$ cat src/rtl/qed_pkg.sv
`default_nettype none
// +--------------------------------------------------------------------+
// | qed_pkg                                                            |
// | Shared QED types and constants for the dup controller and cache.   |
// | Revision: 1.0                                                      |
// +--------------------------------------------------------------------+
package qed_pkg;

    typedef enum logic [1:0] {
        ST_IDLE  = 2'd0,
        ST_ORIG  = 2'd1,
        ST_DUP   = 2'd2,
        ST_CHECK = 2'd3
    } qed_state_e;

    localparam logic [6:0] QED_NOP_OPCODE        = 7'b1111111;
    localparam int         QED_ICACHESIZE_DEFAULT = 128;

endpackage
`default_nettype wire

$ cat src/rtl/qed_occ_counter.sv
`default_nettype none
// +--------------------------------------------------------------------+
// | qed_occ_counter                                                    |
// | Saturating up/down occupancy counter with over/underflow flags.    |
// | Revision: 1.0                                                      |
// +--------------------------------------------------------------------+
module qed_occ_counter #(
    parameter int MAX_VAL = 127,
    parameter int CW      = 8
) (
    input  logic          clk,
    input  logic          rst,
    input  logic          inc,
    input  logic          dec,
    output logic [CW-1:0] count,
    output logic [CW-1:0] count_next,
    output logic          ovf,
    output logic          unf
);

    localparam logic [CW-1:0] c_max = CW'(MAX_VAL);

    logic [CW-1:0] r_count;
    logic [CW-1:0] w_next;

    // Flags report the offending event; the count itself never wraps.
    always_comb begin
        w_next = r_count;
        if (inc && (r_count != c_max)) begin
            w_next = r_count + CW'(1);
        end else if (dec && (r_count != '0)) begin
            w_next = r_count - CW'(1);
        end
    end

    always_ff @(posedge clk) begin
        if (rst) begin
            r_count <= '0;
        end else begin
            r_count <= w_next;
        end
    end

    assign count      = r_count;
    assign count_next = w_next;
    assign ovf        = inc & (r_count == c_max);
    assign unf        = dec & (r_count == '0);

endmodule
`default_nettype wire

$ cat src/rtl/qed_dup_ctrl.sv
`default_nettype none
// +--------------------------------------------------------------------+
// | qed_dup_ctrl                                                       |
// | QED original/duplicate mode controller with occupancy tracking.    |
// | Revision: 1.0                                                      |
// +--------------------------------------------------------------------+
module qed_dup_ctrl
    import qed_pkg::*;
#(
    parameter int ICACHESIZE = QED_ICACHESIZE_DEFAULT,
    parameter int CW         = $clog2(ICACHESIZE) + 1
) (
    input  logic          clk,
    input  logic          rst,
    input  logic          ena,
    input  logic          dup_req,
    input  logic          IF_stall,
    input  logic          qic_vld,
    output logic          exec_dup,
    output logic          qed_ready,
    output logic [CW-1:0] occupancy,
    output logic          qed_err
);

    localparam logic [CW-1:0] c_full = CW'(ICACHESIZE - 1);

    qed_state_e    r_state;
    qed_state_e    w_state_next;
    logic          r_exec_dup;
    logic          r_ready;
    logic          r_err;
    logic          w_event;
    logic          w_inc;
    logic          w_dec;
    logic          w_ovf;
    logic          w_unf;
    logic [CW-1:0] w_count;
    logic [CW-1:0] w_cnt_next;

    assign w_event = qic_vld & ~IF_stall;
    assign w_inc   = w_event & ((r_state == ST_ORIG) | (r_state == ST_CHECK));
    assign w_dec   = w_event & (r_state == ST_DUP);

    qed_occ_counter #(
        .MAX_VAL (ICACHESIZE - 1),
        .CW      (CW)
    ) u_occ (
        .clk        (clk),
        .rst        (rst),
        .inc        (w_inc),
        .dec        (w_dec),
        .count      (w_count),
        .count_next (w_cnt_next),
        .ovf        (w_ovf),
        .unf        (w_unf)
    );

    // A stall freezes the mode. Switching to DUP wins over returning to
    // IDLE so that a freshly counted original is never stranded.
    always_comb begin
        w_state_next = r_state;
        if (!IF_stall) begin
            case (r_state)
                ST_IDLE: begin
                    if (ena) w_state_next = ST_ORIG;
                end
                ST_ORIG: begin
                    if ((dup_req || (w_cnt_next == c_full)) && (w_cnt_next != '0)) begin
                        w_state_next = ST_DUP;
                    end else if (!ena && (w_count == '0)) begin
                        w_state_next = ST_IDLE;
                    end
                end
                ST_DUP: begin
                    if (w_cnt_next == '0) w_state_next = ST_CHECK;
                end
                ST_CHECK: begin
                    w_state_next = ST_ORIG;
                end
                default: begin
                    w_state_next = ST_IDLE;
                end
            endcase
        end
    end

    always_ff @(posedge clk) begin
        if (rst) begin
            r_state    <= ST_IDLE;
            r_exec_dup <= 1'b0;
            r_ready    <= 1'b0;
            r_err      <= 1'b0;
        end else begin
            r_state    <= w_state_next;
            r_exec_dup <= (w_state_next == ST_DUP);
            r_ready    <= (w_state_next == ST_CHECK);
            if (w_ovf || w_unf) r_err <= 1'b1;
        end
    end

    assign exec_dup  = r_exec_dup;
    assign qed_ready = r_ready;
    assign occupancy = w_count;
    assign qed_err   = r_err;

endmodule
`default_nettype wire

$ cat config.mk
export PLATFORM = ihp-sg13g2
export DESIGN_NAME = qed_dup_ctrl
export DESIGN_NICKNAME = d
export VERILOG_FILES = /design/src/rtl/qed_pkg.sv /design/src/rtl/qed_occ_counter.sv /design/src/rtl/qed_dup_ctrl.sv
export SDC_FILE = /design/constraint.sdc
export NUM_CORES = 1
export LEC_CHECK = 0
export BUFFER_PORTS_ARGS = -buffer_cell sg13g2_buf_2
export CELL_PAD_IN_SITES_DETAIL_PLACEMENT = 0
export CELL_PAD_IN_SITES_GLOBAL_PLACEMENT = 1
export CORE_UTILIZATION = 44
export DETAILED_ROUTE_END_ITERATION = 16
export MAX_ROUTING_LAYER = Metal4
export PLACE_DENSITY = 0.76
export RECOVER_POWER = 100
export SLEW_MARGIN = 20
export SYNTH_ARGS = -nofsm -noshare
export SYNTH_HDL_FRONTEND = slang
export SYNTH_SLANG_ARGS = --single-unit
$ cat constraint.sdc
create_clock -name clk -period 2.48 [get_ports clk]
set_clock_uncertainty 0.05 [all_clocks]
set_input_delay 0.62 -clock clk [delete_from_list [all_inputs] [get_ports clk]]
set_output_delay 0.62 -clock clk [all_outputs]
set_load 0.005 [all_outputs]
**Word-level counts from Yosys, hierarchy flattened**

Cells that the tools add are included.

- Equal/unequal tests: 8
- Mux-type cells: 8
- Reduce and logical (&&, ||, !) cells: 12
- Bitwise logic cells: 7
- Add/subtract/negate cells: 2

Operator list:

| kind | number |
|---|---|
| $eq 8x7->1 const B | 2 |
| $logic_not 8->1 | 2 |
| $mux 8 | 2 |
| $reduce_bool 8->1 | 2 |
| $mux 2 | 5 |
| $add 8x1->8 const B | 1 |
| $eq 2x2->1 const B | 4 |
| $ne 8x7->1 const B | 1 |
| $pmux 2 s4 | 1 |
| $sub 8x1->8 const B | 1 |
| $and 1x1->1 | 5 |
| $logic_and 1x1->1 | 4 |
| $eq 2x1->1 const B | 1 |
| $logic_not 2->1 | 1 |
| $logic_or 1x1->1 | 2 |
| $logic_not 1->1 | 1 |
| $not 1->1 | 1 |
| $or 1x1->1 | 1 |

- Register bits: 13
- Bits of input ports: 6
- Logic and storage cells: 42
- Output and inout port bits: 11

**Longest topological paths before layout**

Gate-level depths: netlist (run 1).

- Word-level depth: 13
- Depth in mapped cells: 9

**Modules after synthesis**

Synthesis (run 1) repeated with hierarchy kept, for this count alone.

- Cell total of the unflattened synthesis: 119
- Area, all modules: 1718.1 sq um

By module, submodules not included:

| module | sequential area each (sq um) | times used | area an instance (sq um) | cells an instance |
|---|---|---|---|---|
| qed_occ_counter | 391.9 | 1 | 1157.5 | 80 |
| qed_dup_ctrl | 244.9 | 1 | 560.6 | 39 |

**Worst setup path before layout (run 1)**

Ideal clock, no wire load.

- Kind: in2reg
- Start: input port IF_stall
- End: register r_exec_dup (netlist: exec_dup)
- Slack: 464 ps
- Stages: 9
- Buffers on the path: 1
- Arrival: 1842 ps
- Cells stage by stage: nand3b_1 > buf_2 > nor2_1 > a221oi_1 > or3_1 > or4_1 > and2_1 > a221oi_1 > nor2b_1

- Longest elaborated chain between the ends: 13
- Elaborated cells between the ends (all ways): 18

Ends and longest elaborated chain:

| item | line | RTL |
|---|---|---|
| from (decl) | qed_dup_ctrl.sv:17 | `input logic IF_stall,` |
| $not 1->1 | qed_dup_ctrl.sv:40 | `assign w_event = qic_vld & ~IF_stall;` |
| $and 1x1->1 | qed_dup_ctrl.sv:40 |  |
| $and 1x1->1 | qed_dup_ctrl.sv:42 | `assign w_dec = w_event & (r_state == ST_DUP);` |
| $logic_and 1x1->1 | qed_occ_counter.sv:31 | `end else if (dec && (r_count != '0)) begin` |
| $mux 8 | qed_occ_counter.sv:31 |  |
| $mux 8 | qed_occ_counter.sv:29 | `if (inc && (r_count != c_max)) begin` |
| $eq 8x7->1 | qed_dup_ctrl.sv:68 | `if ((dup_req \|\| (w_cnt_next == c_full)) && (w_cnt_next != '0)) begin` |
| $logic_or 1x1->1 | qed_dup_ctrl.sv:68 |  |
| $logic_and 1x1->1 | qed_dup_ctrl.sv:68 |  |
| $mux 2 | qed_dup_ctrl.sv:68 |  |
| $pmux 2 s4 | qed_dup_ctrl.sv:63 | `case (r_state)` |
| $mux 2 (*) | qed_dup_ctrl.sv:62 | `if (!IF_stall) begin` |
| $eq 2x2->1 (*) | qed_dup_ctrl.sv:95 | `r_exec_dup <= (w_state_next == ST_DUP);` |
| to (signal assigned) | qed_dup_ctrl.sv:95 |  |
| to (decl) | qed_dup_ctrl.sv:29 | `logic r_exec_dup;` |

Mark *: on every way between the ends. The rest lies on a longest branch, timed or not.
A chain may end at the register's enable or synchronous reset.

**Worst setup path in the final report (run 1)**

Ends and elaborated chain as after synthesis.

==> results of run 1 <==
==> state kept, by name, summed over array words and instances, names as in the netlist <==
signal / cells
exec_dup: 1
r_state: 2
qed_ready: 1
qed_err: 1
u_occ.count: 8
==> logic make-up (layout without fill, tap and decap cells) <==
group,Yosys count,in the layout,share of synthesized area [%]
AOI/OAI and AO/OA,28,28,16.3
xor gates and xnor gates,3,3,2.31
buffers and inverters,14,34,6.64
DFF,13,13,33.8
muxes,3,3,2.89
other,1,13,0.385
and+or+nand+nor,75,75,37.7
==> cell type report <==
| class | count | share of cell area, % |
|---|---|---|
| Clock inverter | 1 | 0.262 |
| Inverter | 7 | 1.83 |
| Multi-Input combinational cell | 109 | 53.1 |
| Clock buffer | 3 | 1.31 |
| Sequential cell | 13 | 30.6 |
| Tie cell | 13 | 4.53 |
| Timing Repair Buffer | 23 | 8.37 |
==> cell usage after synthesis (all sizes together) (2+ instances only) <==
library cell | n | area [µm²]
a21oi | 12 | 109
mux2 | 3 | 54.4
nor3 | 9 | 88.9
nand3 | 5 | 45.4
a21o | 2 | 25.4
nor4 | 4 | 54.4
nor2b | 11 | 99.8
dfrbpq | 13 | 637
or4 | 3 | 43.5
nand3b | 3 | 38.1
xor2 | 2 | 29.0
and2 | 7 | 63.5
nand2b | 3 | 32.7
nand2 | 6 | 43.5
nor2 | 18 | 131
nand4 | 2 | 21.8
inv | 7 | 38.1
o21ai | 3 | 27.2
buf | 7 | 87.1
a221oi | 7 | 102
a22oi | 4 | 43.4
==> per-layer routing <==
layer | part of all wire [%] | GRT usage (%)
Metal2 | 51 | 14.3
Metal4 | 5.4 | 0.396
Metal5 | 0 | -
Metal3 | 44 | 8.29
==> power breakdown <==
group	internal [µW]	total, µW	switching (µW)
sequential	283	285	1.96
combinational	11.6	26.0	14.4
clock	25.7	71.4	45.6
total	320	382	62.0
==> how the worst max path moves through the flow <==
stage              from        to  slack, ns
2_1_floorplan  IF_stall  exec_dup       0.46
3_3_place_gp   IF_stall  exec_dup       0.24
3_5_place_dp   IF_stall  exec_dup       0.19
4_1_cts        IF_stall  exec_dup       0.41
5_1_grt        IF_stall  exec_dup       0.17
6_report       IF_stall  exec_dup       0.31
==> per-stage QoR <==
| step | cell area [µm²] | setup slack, ns | hold WS (ns) |
|---|---|---|---|
| final | 2080 | 0.315 | 0.316 |
| after CTS | 2110 | 0.406 | 0.313 |
| after global placement | 2080 | 0.244 | 0.292 |
| after global routing | 2080 | 0.169 | 0.328 |
| after floorplan | 1970 | 0.464 | 0.249 |
| after detailed placement | 2080 | 0.193 | 0.268 |
==> worst max-delay path, stage by stage <==
cell and delay, ns:
buf_1 0.11, nand2b_1 0.14, nor4_1 0.29, a221oi_1 0.21, or3_1 0.18, or4_1 0.21
and2_1 0.09, a221oi_1 0.20, nor2b_1 0.13
==> results_dict.tcl, run 1 <==
set metrics [dict create \
    grt_max_degree 9 \
    dr.pass1.iters 4 \
    cts_resized 0 \
    start_kind "primary input" \
    drc 0 \
    drt_wl_total_mm 3.71 \
    num_rows 16 \
    relSlewSlack_pct 88.1 \
    status "complete, no violations" \
    multiInputGateArea_mm2 0.00110 \
    numCtsBuffers 3 \
    setup_violations 0 \
    grt_pass1_vias 1044 \
    rsz0062_at_grt "false" \
    wl_metal4_um 199 \
    area_growth_pct 10.4 \
    fin_crit_sh_pct 87.3 \
    cp-end-kind "register" \
    max-cap-violations 0 \
    whs_path_depth 2 \
    worstReg2RegEnd "exec_dup" \
    wl_per_cell_um 21.9 \
    yosysWarnings 1 \
    period_minus_slack_ns 2.17 \
    ys_ff_latch 13 \
    synth_flop_cell "dfrbpq_1" \
    reg2reg_slack_ns 0.49 \
    grt_pass1_wl_mm 6.15 \
    core_area_mm2 0.00392 \
    final_common_cell "buf_1" \
    htreeDepth 1 \
    die_x_um 100 \
    initial_core_util_pct 48.1 \
    final_cells 169 \
    antenna_cells 0 \
    hold_buffers 0 \
    yosysUniqueCellTypes 33 \
    viasPerCell 6.24 \
    post-dp-hpwl_mm 3.04 \
    drt-initial-drc-count 102 \
    drv_fanout 0 \
    hold_viol_final 0 \
    place_congestion 0.573 \
    hold_class "register to register" \
    die_area_mm2 0.0101 \
    avgSynthCellArea_um2 13.8 \
    drive_gt1_share_pct 5.33 \
    pin_count 17 \
    p_leak_uw 0.117 \
    cts_tree "built" \
    clk_path_buf_depth 2 \
    timing.fmax_mhz 462 \
    layout.nets 176 \
    ir_drop_mv 2.74 \
    hp-start "qed_err" \
    fin_setup_tns_ns 0 \
    synth_seq_area_share_pct 33.8 \
    r2r-start "u_occ.count[5]" \
    ant_nets 0 \
    tightestPinTransition_ns 0.299 \
    via_count 1055 \
    dp_cells 165 \
    die_h_um 100 \
    clkSinkCount 13 \
    reg2regPathDepth 8 \
    tap_cells 0 \
    wl_metal2_mm 1.89 \
    critPathArrivalTime_ns 2.18 \
    cts_root_buffer "buf_2" \
    antenna_found_initial 0 \
    path_class "primary input to register" \
    required_ns 2.50 \
    wl_metal3_mm 1.62 \
    drv_slew 0 \
    grt_overflow 0 \
    synth_cells 137 \
    syn_area_mm2 0.00189 \
    power_density_mw_per_mm2 184 \
    register_area_um2 637 \
    finalPower_uw 382 \
    fillCellCount 249 \
    clkSlewWorstSetupHoldPaths_ns 0.08 \
    clkLatencyLatePin_ns 0.18 \
    post-route-util_pct 53.1 \
    final_cell_mix "buf_1 (19), nor2_1 (18), dfrbpq_1 (13), tiehi (13), a21oi_1 (12)" \
    grt_use_total_pct 7.71 \
    min_to "qed_err" \
    crit_fanout 7 \
    port_buffers 16 \
    cts_setup_buffers 0 \
]
Note: power is estimated with default switching activity, not from simulation.
==> inputs of run 2 (changes only) <==
CORE_UTILIZATION = 40   (was 44)
PLACE_DENSITY = 0.7   (was 0.76)
==> results_dict.tcl, run 2 (synthesized netlist as in run 1, its figures left out) <==
set metrics [dict create \
    dr.pass1.iters 4 \
    antenna_cells 0 \
    rsz0062_at_grt "false" \
    cp-end-kind "register" \
    setup_violations 0 \
    drv_fanout 0 \
    largest_register_ffs 8 \
    path_class "primary input to register" \
    pin_count 17 \
    wl_per_cell_um 22.9 \
    status "complete, no violations" \
    cp_common_cell "a221oi_1" \
    via_count 1074 \
    final_cells 170 \
    place_congestion 0.580 \
    worstPathCellList "buf_1, nand2b_1, nor4_1, a221oi_1, or3_1, or4_1, and2_1, a221oi_1, nor2b_1" \
    cts_root_buffer "buf_2" \
    num_rows 17 \
    clk_path_buf_depth 2 \
    viasPerCell 6.32 \
    area_growth_pct 10.9 \
    final_cell_mix "buf_1 (19), nor2_1 (18), dfrbpq_1 (13), tiehi (13), a21oi_1 (12)" \
    die_h_um 104 \
    cts_setup_buffers 0 \
    numCtsBuffers 3 \
    ir_drop_mv 1.53 \
    post-dp-hpwl_mm 3.19 \
    cts_resized 0 \
    die_area_mm2 0.0107 \
    grt_overflow 0 \
    timing.fmax_mhz 447 \
    initial_core_util_pct 43.0 \
    critPathArrivalTime_ns 2.24 \
    grt_pass1_vias 1047 \
    core_area_mm2 0.00438 \
    wl_metal4_um 124 \
    fin_crit_sh_pct 90.1 \
    critPathMaxStageDelay_ns 0.34 \
    dp_cells 166 \
    drive_gt1_share_pct 5.88 \
    relSlewSlack_pct 86.4 \
    drc 0 \
    wl_metal3_mm 1.84 \
    ant_nets 0 \
    clkSinkCount 13 \
    tightestPinTransition_ns 0.341 \
    power_density_mw_per_mm2 184 \
    final_common_cell "buf_1" \
    cts_tree "built" \
    wl_metal2_mm 1.93 \
    grt_pass1_wl_mm 6.26 \
    crit_fanout 7 \
    start_kind "primary input" \
    fillCellCount 285 \
    grt_use_total_pct 7.17 \
    hold_viol_final 0 \
    grt_max_degree 9 \
    drt_wl_total_mm 3.90 \
    register_area_um2 637 \
    layout.nets 177 \
    slowest_stage "nor4_1" \
    die_x_um 104 \
    hold_class "register to register" \
    max-cap-violations 0 \
    required_ns 2.48 \
    clkLatencyLatePin_ns 0.18 \
    hold_buffers 0 \
    multiInputGateArea_mm2 0.00110 \
    period_minus_slack_ns 2.24 \
    drt-initial-drc-count 91 \
    drv_slew 0 \
    port_buffers 16 \
    p_leak_uw 0.146 \
    fin_setup_tns_ns 0 \
    htreeDepth 1 \
    antenna_found_initial 0 \
    tap_cells 0 \
    clkSlewWorstSetupHoldPaths_ns 0.09 \
]
==> run 2: cell types whose count changed in the layout (fill, tap and decap cells not counted), sizes merged <==
| cell | delta |
|---|---|
| buf | +1 |
==> run 2: worst paths after layout <==
check	startpoint	end	slack, ns	cells after the start
setup / recovery	IF_stall	exec_dup	0.24	9
hold / removal	qed_err	qed_err	0.28	2
setup reg to reg	u_occ.count[5]	exec_dup	0.41	8
hold reg to reg	qed_err	qed_err	0.28	2
==> run 2: metrics by stage <==
stage	util (%)	worst slack [ns]	power [µW]	area [µm²]	hold WS (ns)
6_report	47.7	0.245	384	2090	0.285
3_5_place_dp	47.7	0.185	317	2090	0.266
3_3_place_gp	47.7	0.226	317	2090	0.255
2_1_floorplan	-	0.464	310	1970	0.249
5_1_grt	47.7	0.139	397	2090	0.342
4_1_cts	48.4	0.361	386	2120	0.292
==> run 2: cell type report <==
class | instances | area share (%)
clock buffer | 3 | 1.30
clock inverter | 1 | 0.260
inverter | 7 | 1.82
multi-input combinational | 109 | 52.9
sequential | 13 | 30.5
tie | 13 | 4.51
timing repair buffer | 24 | 8.77
==> run 2: critical path, delay by kind of cell <==
| kind | cells | cell delay (ns) |
|---|---|---|
| simple gates | 6 | 1.10 |
| compound gates | 2 | 0.41 |
| buf+inv | 1 | 0.10 |
==> run 2: power breakdown <==
part / internal (µW) / total (µW) / switching (µW)
sequential: 282 / 285 / 2.45
clock: 25.7 / 74.0 / 48.1
combinational: 11.4 / 25.5 / 14.0
total: 319 / 384 / 64.6
==> run 2: per-layer routing <==
layer   track usage (%)  part of all wire, %  vias up
Metal5                -                    0        -
Metal3             8.35                   47       27
Metal4            0.182                  3.2        0
Metal1                -                    -      551
Metal2             12.6                   50      496
==> inputs of run 3 (changes only) <==
GPL_TIMING_DRIVEN = 0   (was unset)
==> results_dict.tcl, run 3 (synthesized netlist as in run 1, its figures left out) <==
set metrics [dict create \
    status "complete, no violations" \
    clk_path_buf_depth 2 \
    finalPower_uw 384 \
    fin_setup_tns_ns 0 \
    p_int_uw 320 \
    ant_nets 0 \
    worstReg2RegEnd "exec_dup" \
    relSlewSlack_pct 86.9 \
    grt_overflow 0 \
    tightestPinTransition_ns 0.329 \
    final_cell_mix "buf_1 (21), nor2_1 (18), dfrbpq_1 (13), tiehi (13), a21oi_1 (12)" \
    die_area_mm2 0.0107 \
    tap_cells 0 \
    fin_crit_sh_pct 89.6 \
    cp_top_family "simple AND/OR/NAND/NOR gates" \
    reg2reg_slack_ns 0.36 \
    path_class "primary input to register" \
    min_to "qed_err" \
    numCtsBuffers 3 \
    whs_path_depth 2 \
    max-cap-violations 0 \
    drive_gt1_share_pct 7.43 \
    port_buffers 16 \
    worst-path-stages 10 \
    hold_class "register to register" \
    layout.nets 182 \
    drt_wl_total_mm 3.73 \
    die_h_um 104 \
    clkSinkCount 13 \
    hold_viol_final 0 \
    dr.pass1.iters 4 \
    final_common_cell "buf_1" \
    grt_max_degree 9 \
    drt-initial-drc-count 103 \
    viasPerCell 5.94 \
    core_area_mm2 0.00438 \
    worstPathBufferInverterCount 2 \
    rsz0062_at_grt "false" \
    switchingPower_uw 63.1 \
    crit_fanout 7 \
    drv_fanout 0 \
    htreeDepth 1 \
    r2r-start "u_occ.count[4]" \
    area_growth_pct 14.4 \
    required_ns 2.49 \
    p_comb_share_pct 7.0 \
    dp_cells 171 \
    place_congestion 0.579 \
    antenna_cells 0 \
    final_cells 175 \
    cts_root_buffer "buf_2" \
    timing.fmax_mhz 450 \
    cts_resized 0 \
    clkLatencyLatePin_ns 0.18 \
    fillCellCount 297 \
    cts_setup_buffers 0 \
    pin_count 17 \
    critPathMaxStageDelay_ns 0.22 \
    p_leak_uw 0.141 \
    cts_tree "built" \
    post-dp-hpwl_mm 3.04 \
    antenna_found_initial 0 \
    worstPathCellList "buf_1, nand3b_1, buf_1, nor2_1, a221oi_1, or3_1, or4_1, and2_1, a221oi_1, nor2b_1" \
    reg2regPathDepth 10 \
    period_minus_slack_ns 2.22 \
    die_x_um 104 \
    clkSlewWorstSetupHoldPaths_ns 0.08 \
    via_count 1039 \
    pwr-share-clk_pct 19.0 \
    drc 0 \
    critPathArrivalTime_ns 2.23 \
    ir_drop_mv 1.43 \
    slowest_stage "nor2_1" \
    largest_register_ffs 8 \
    initial_core_util_pct 43.0 \
    wl_metal3_mm 1.79 \
    cp-end-kind "register" \
    wl_per_cell_um 21.3 \
    grt_use_total_pct 7.21 \
    num_rows 17 \
    hold_buffers 0 \
    power_density_mw_per_mm2 178 \
    wl_metal2_mm 1.77 \
    wl_metal4_um 169 \
    start_kind "primary input" \
    setup_violations 0 \
    hp-start "qed_err" \
    seqPwrFrac_pct 74.1 \
    grt_pass1_vias 1090 \
    swShare_pct 16.5 \
    drv_slew 0 \
    grt_pass1_wl_mm 6.16 \
]
==> run 3: cell types whose count changed in the layout (fill, tap and decap cells not counted) <==
cell,previous run,this run
buf_4,0,2
buf_8,0,1
buf_1,19,21
==> run 3: area by class of cell <==
| type | count | area [µm²] | share of cell area [%] |
|---|---|---|---|
| Timing Repair Buffer | 22 | 167 | 7.74 |
| Buffer | 7 | 83.5 | 3.87 |
| Tie cell | 13 | 94.3 | 4.37 |
| Clock inverter | 1 | 5.44 | 0.252 |
| Inverter | 7 | 38.1 | 1.77 |
| Sequential cell | 13 | 637 | 29.5 |
| Clock buffer | 3 | 27.2 | 1.26 |
| Multi-Input combinational cell | 109 | 1100 | 51.2 |
==> run 3: tightest hold or removal path, stage by stage, from the launching register on <==
cell and delay (ns):
dfrbpq_1 0.20, a21oi_1 0.05, a21oi_1 0.06
==> run 3: stage by stage <==
stage               hold WS [ns]  cell area [µm²]  util (%)  setup slack [ns]
floorplan                  0.249             1970         -             0.464
global placement           0.257             2120      48.3            0.0997
detailed placement         0.262             2160      49.3             0.103
CTS                        0.297             2190      50.1             0.309
global route               0.332             2160      49.3             0.117
finish                     0.285             2160      49.3             0.259
==> run 3: per-layer routing <==
layer / share of wire [%] / vias to the layer above / global-route usage (%)
Metal4: 4.5 / 0 / 0.546
Metal2: 47 / 453 / 12.2
Metal5: 0 / - / -
Metal3: 48 / 22 / 8.49
Metal1: - / 564 / -
==> run 3: power by group through the flow <==
stage               Sequential (µW)  Clock, µW  Combinational (µW)
global route                    283       86.1                30.6
CTS                             284       77.0                27.3
global placement                291          0                26.7
detailed placement              291          0                27.2
finish                          284       72.8                26.7
floorplan                       291          0                19.0
==> run 3: how the worst max path moves through the flow <==
stage               slack [ns]      from  endpoint
floorplan                 0.46  IF_stall  exec_dup
global placement           0.1  IF_stall  exec_dup
detailed placement        0.10  IF_stall  exec_dup
CTS                       0.31  IF_stall  exec_dup
global route              0.12  IF_stall  exec_dup
finish                    0.26  IF_stall  exec_dup
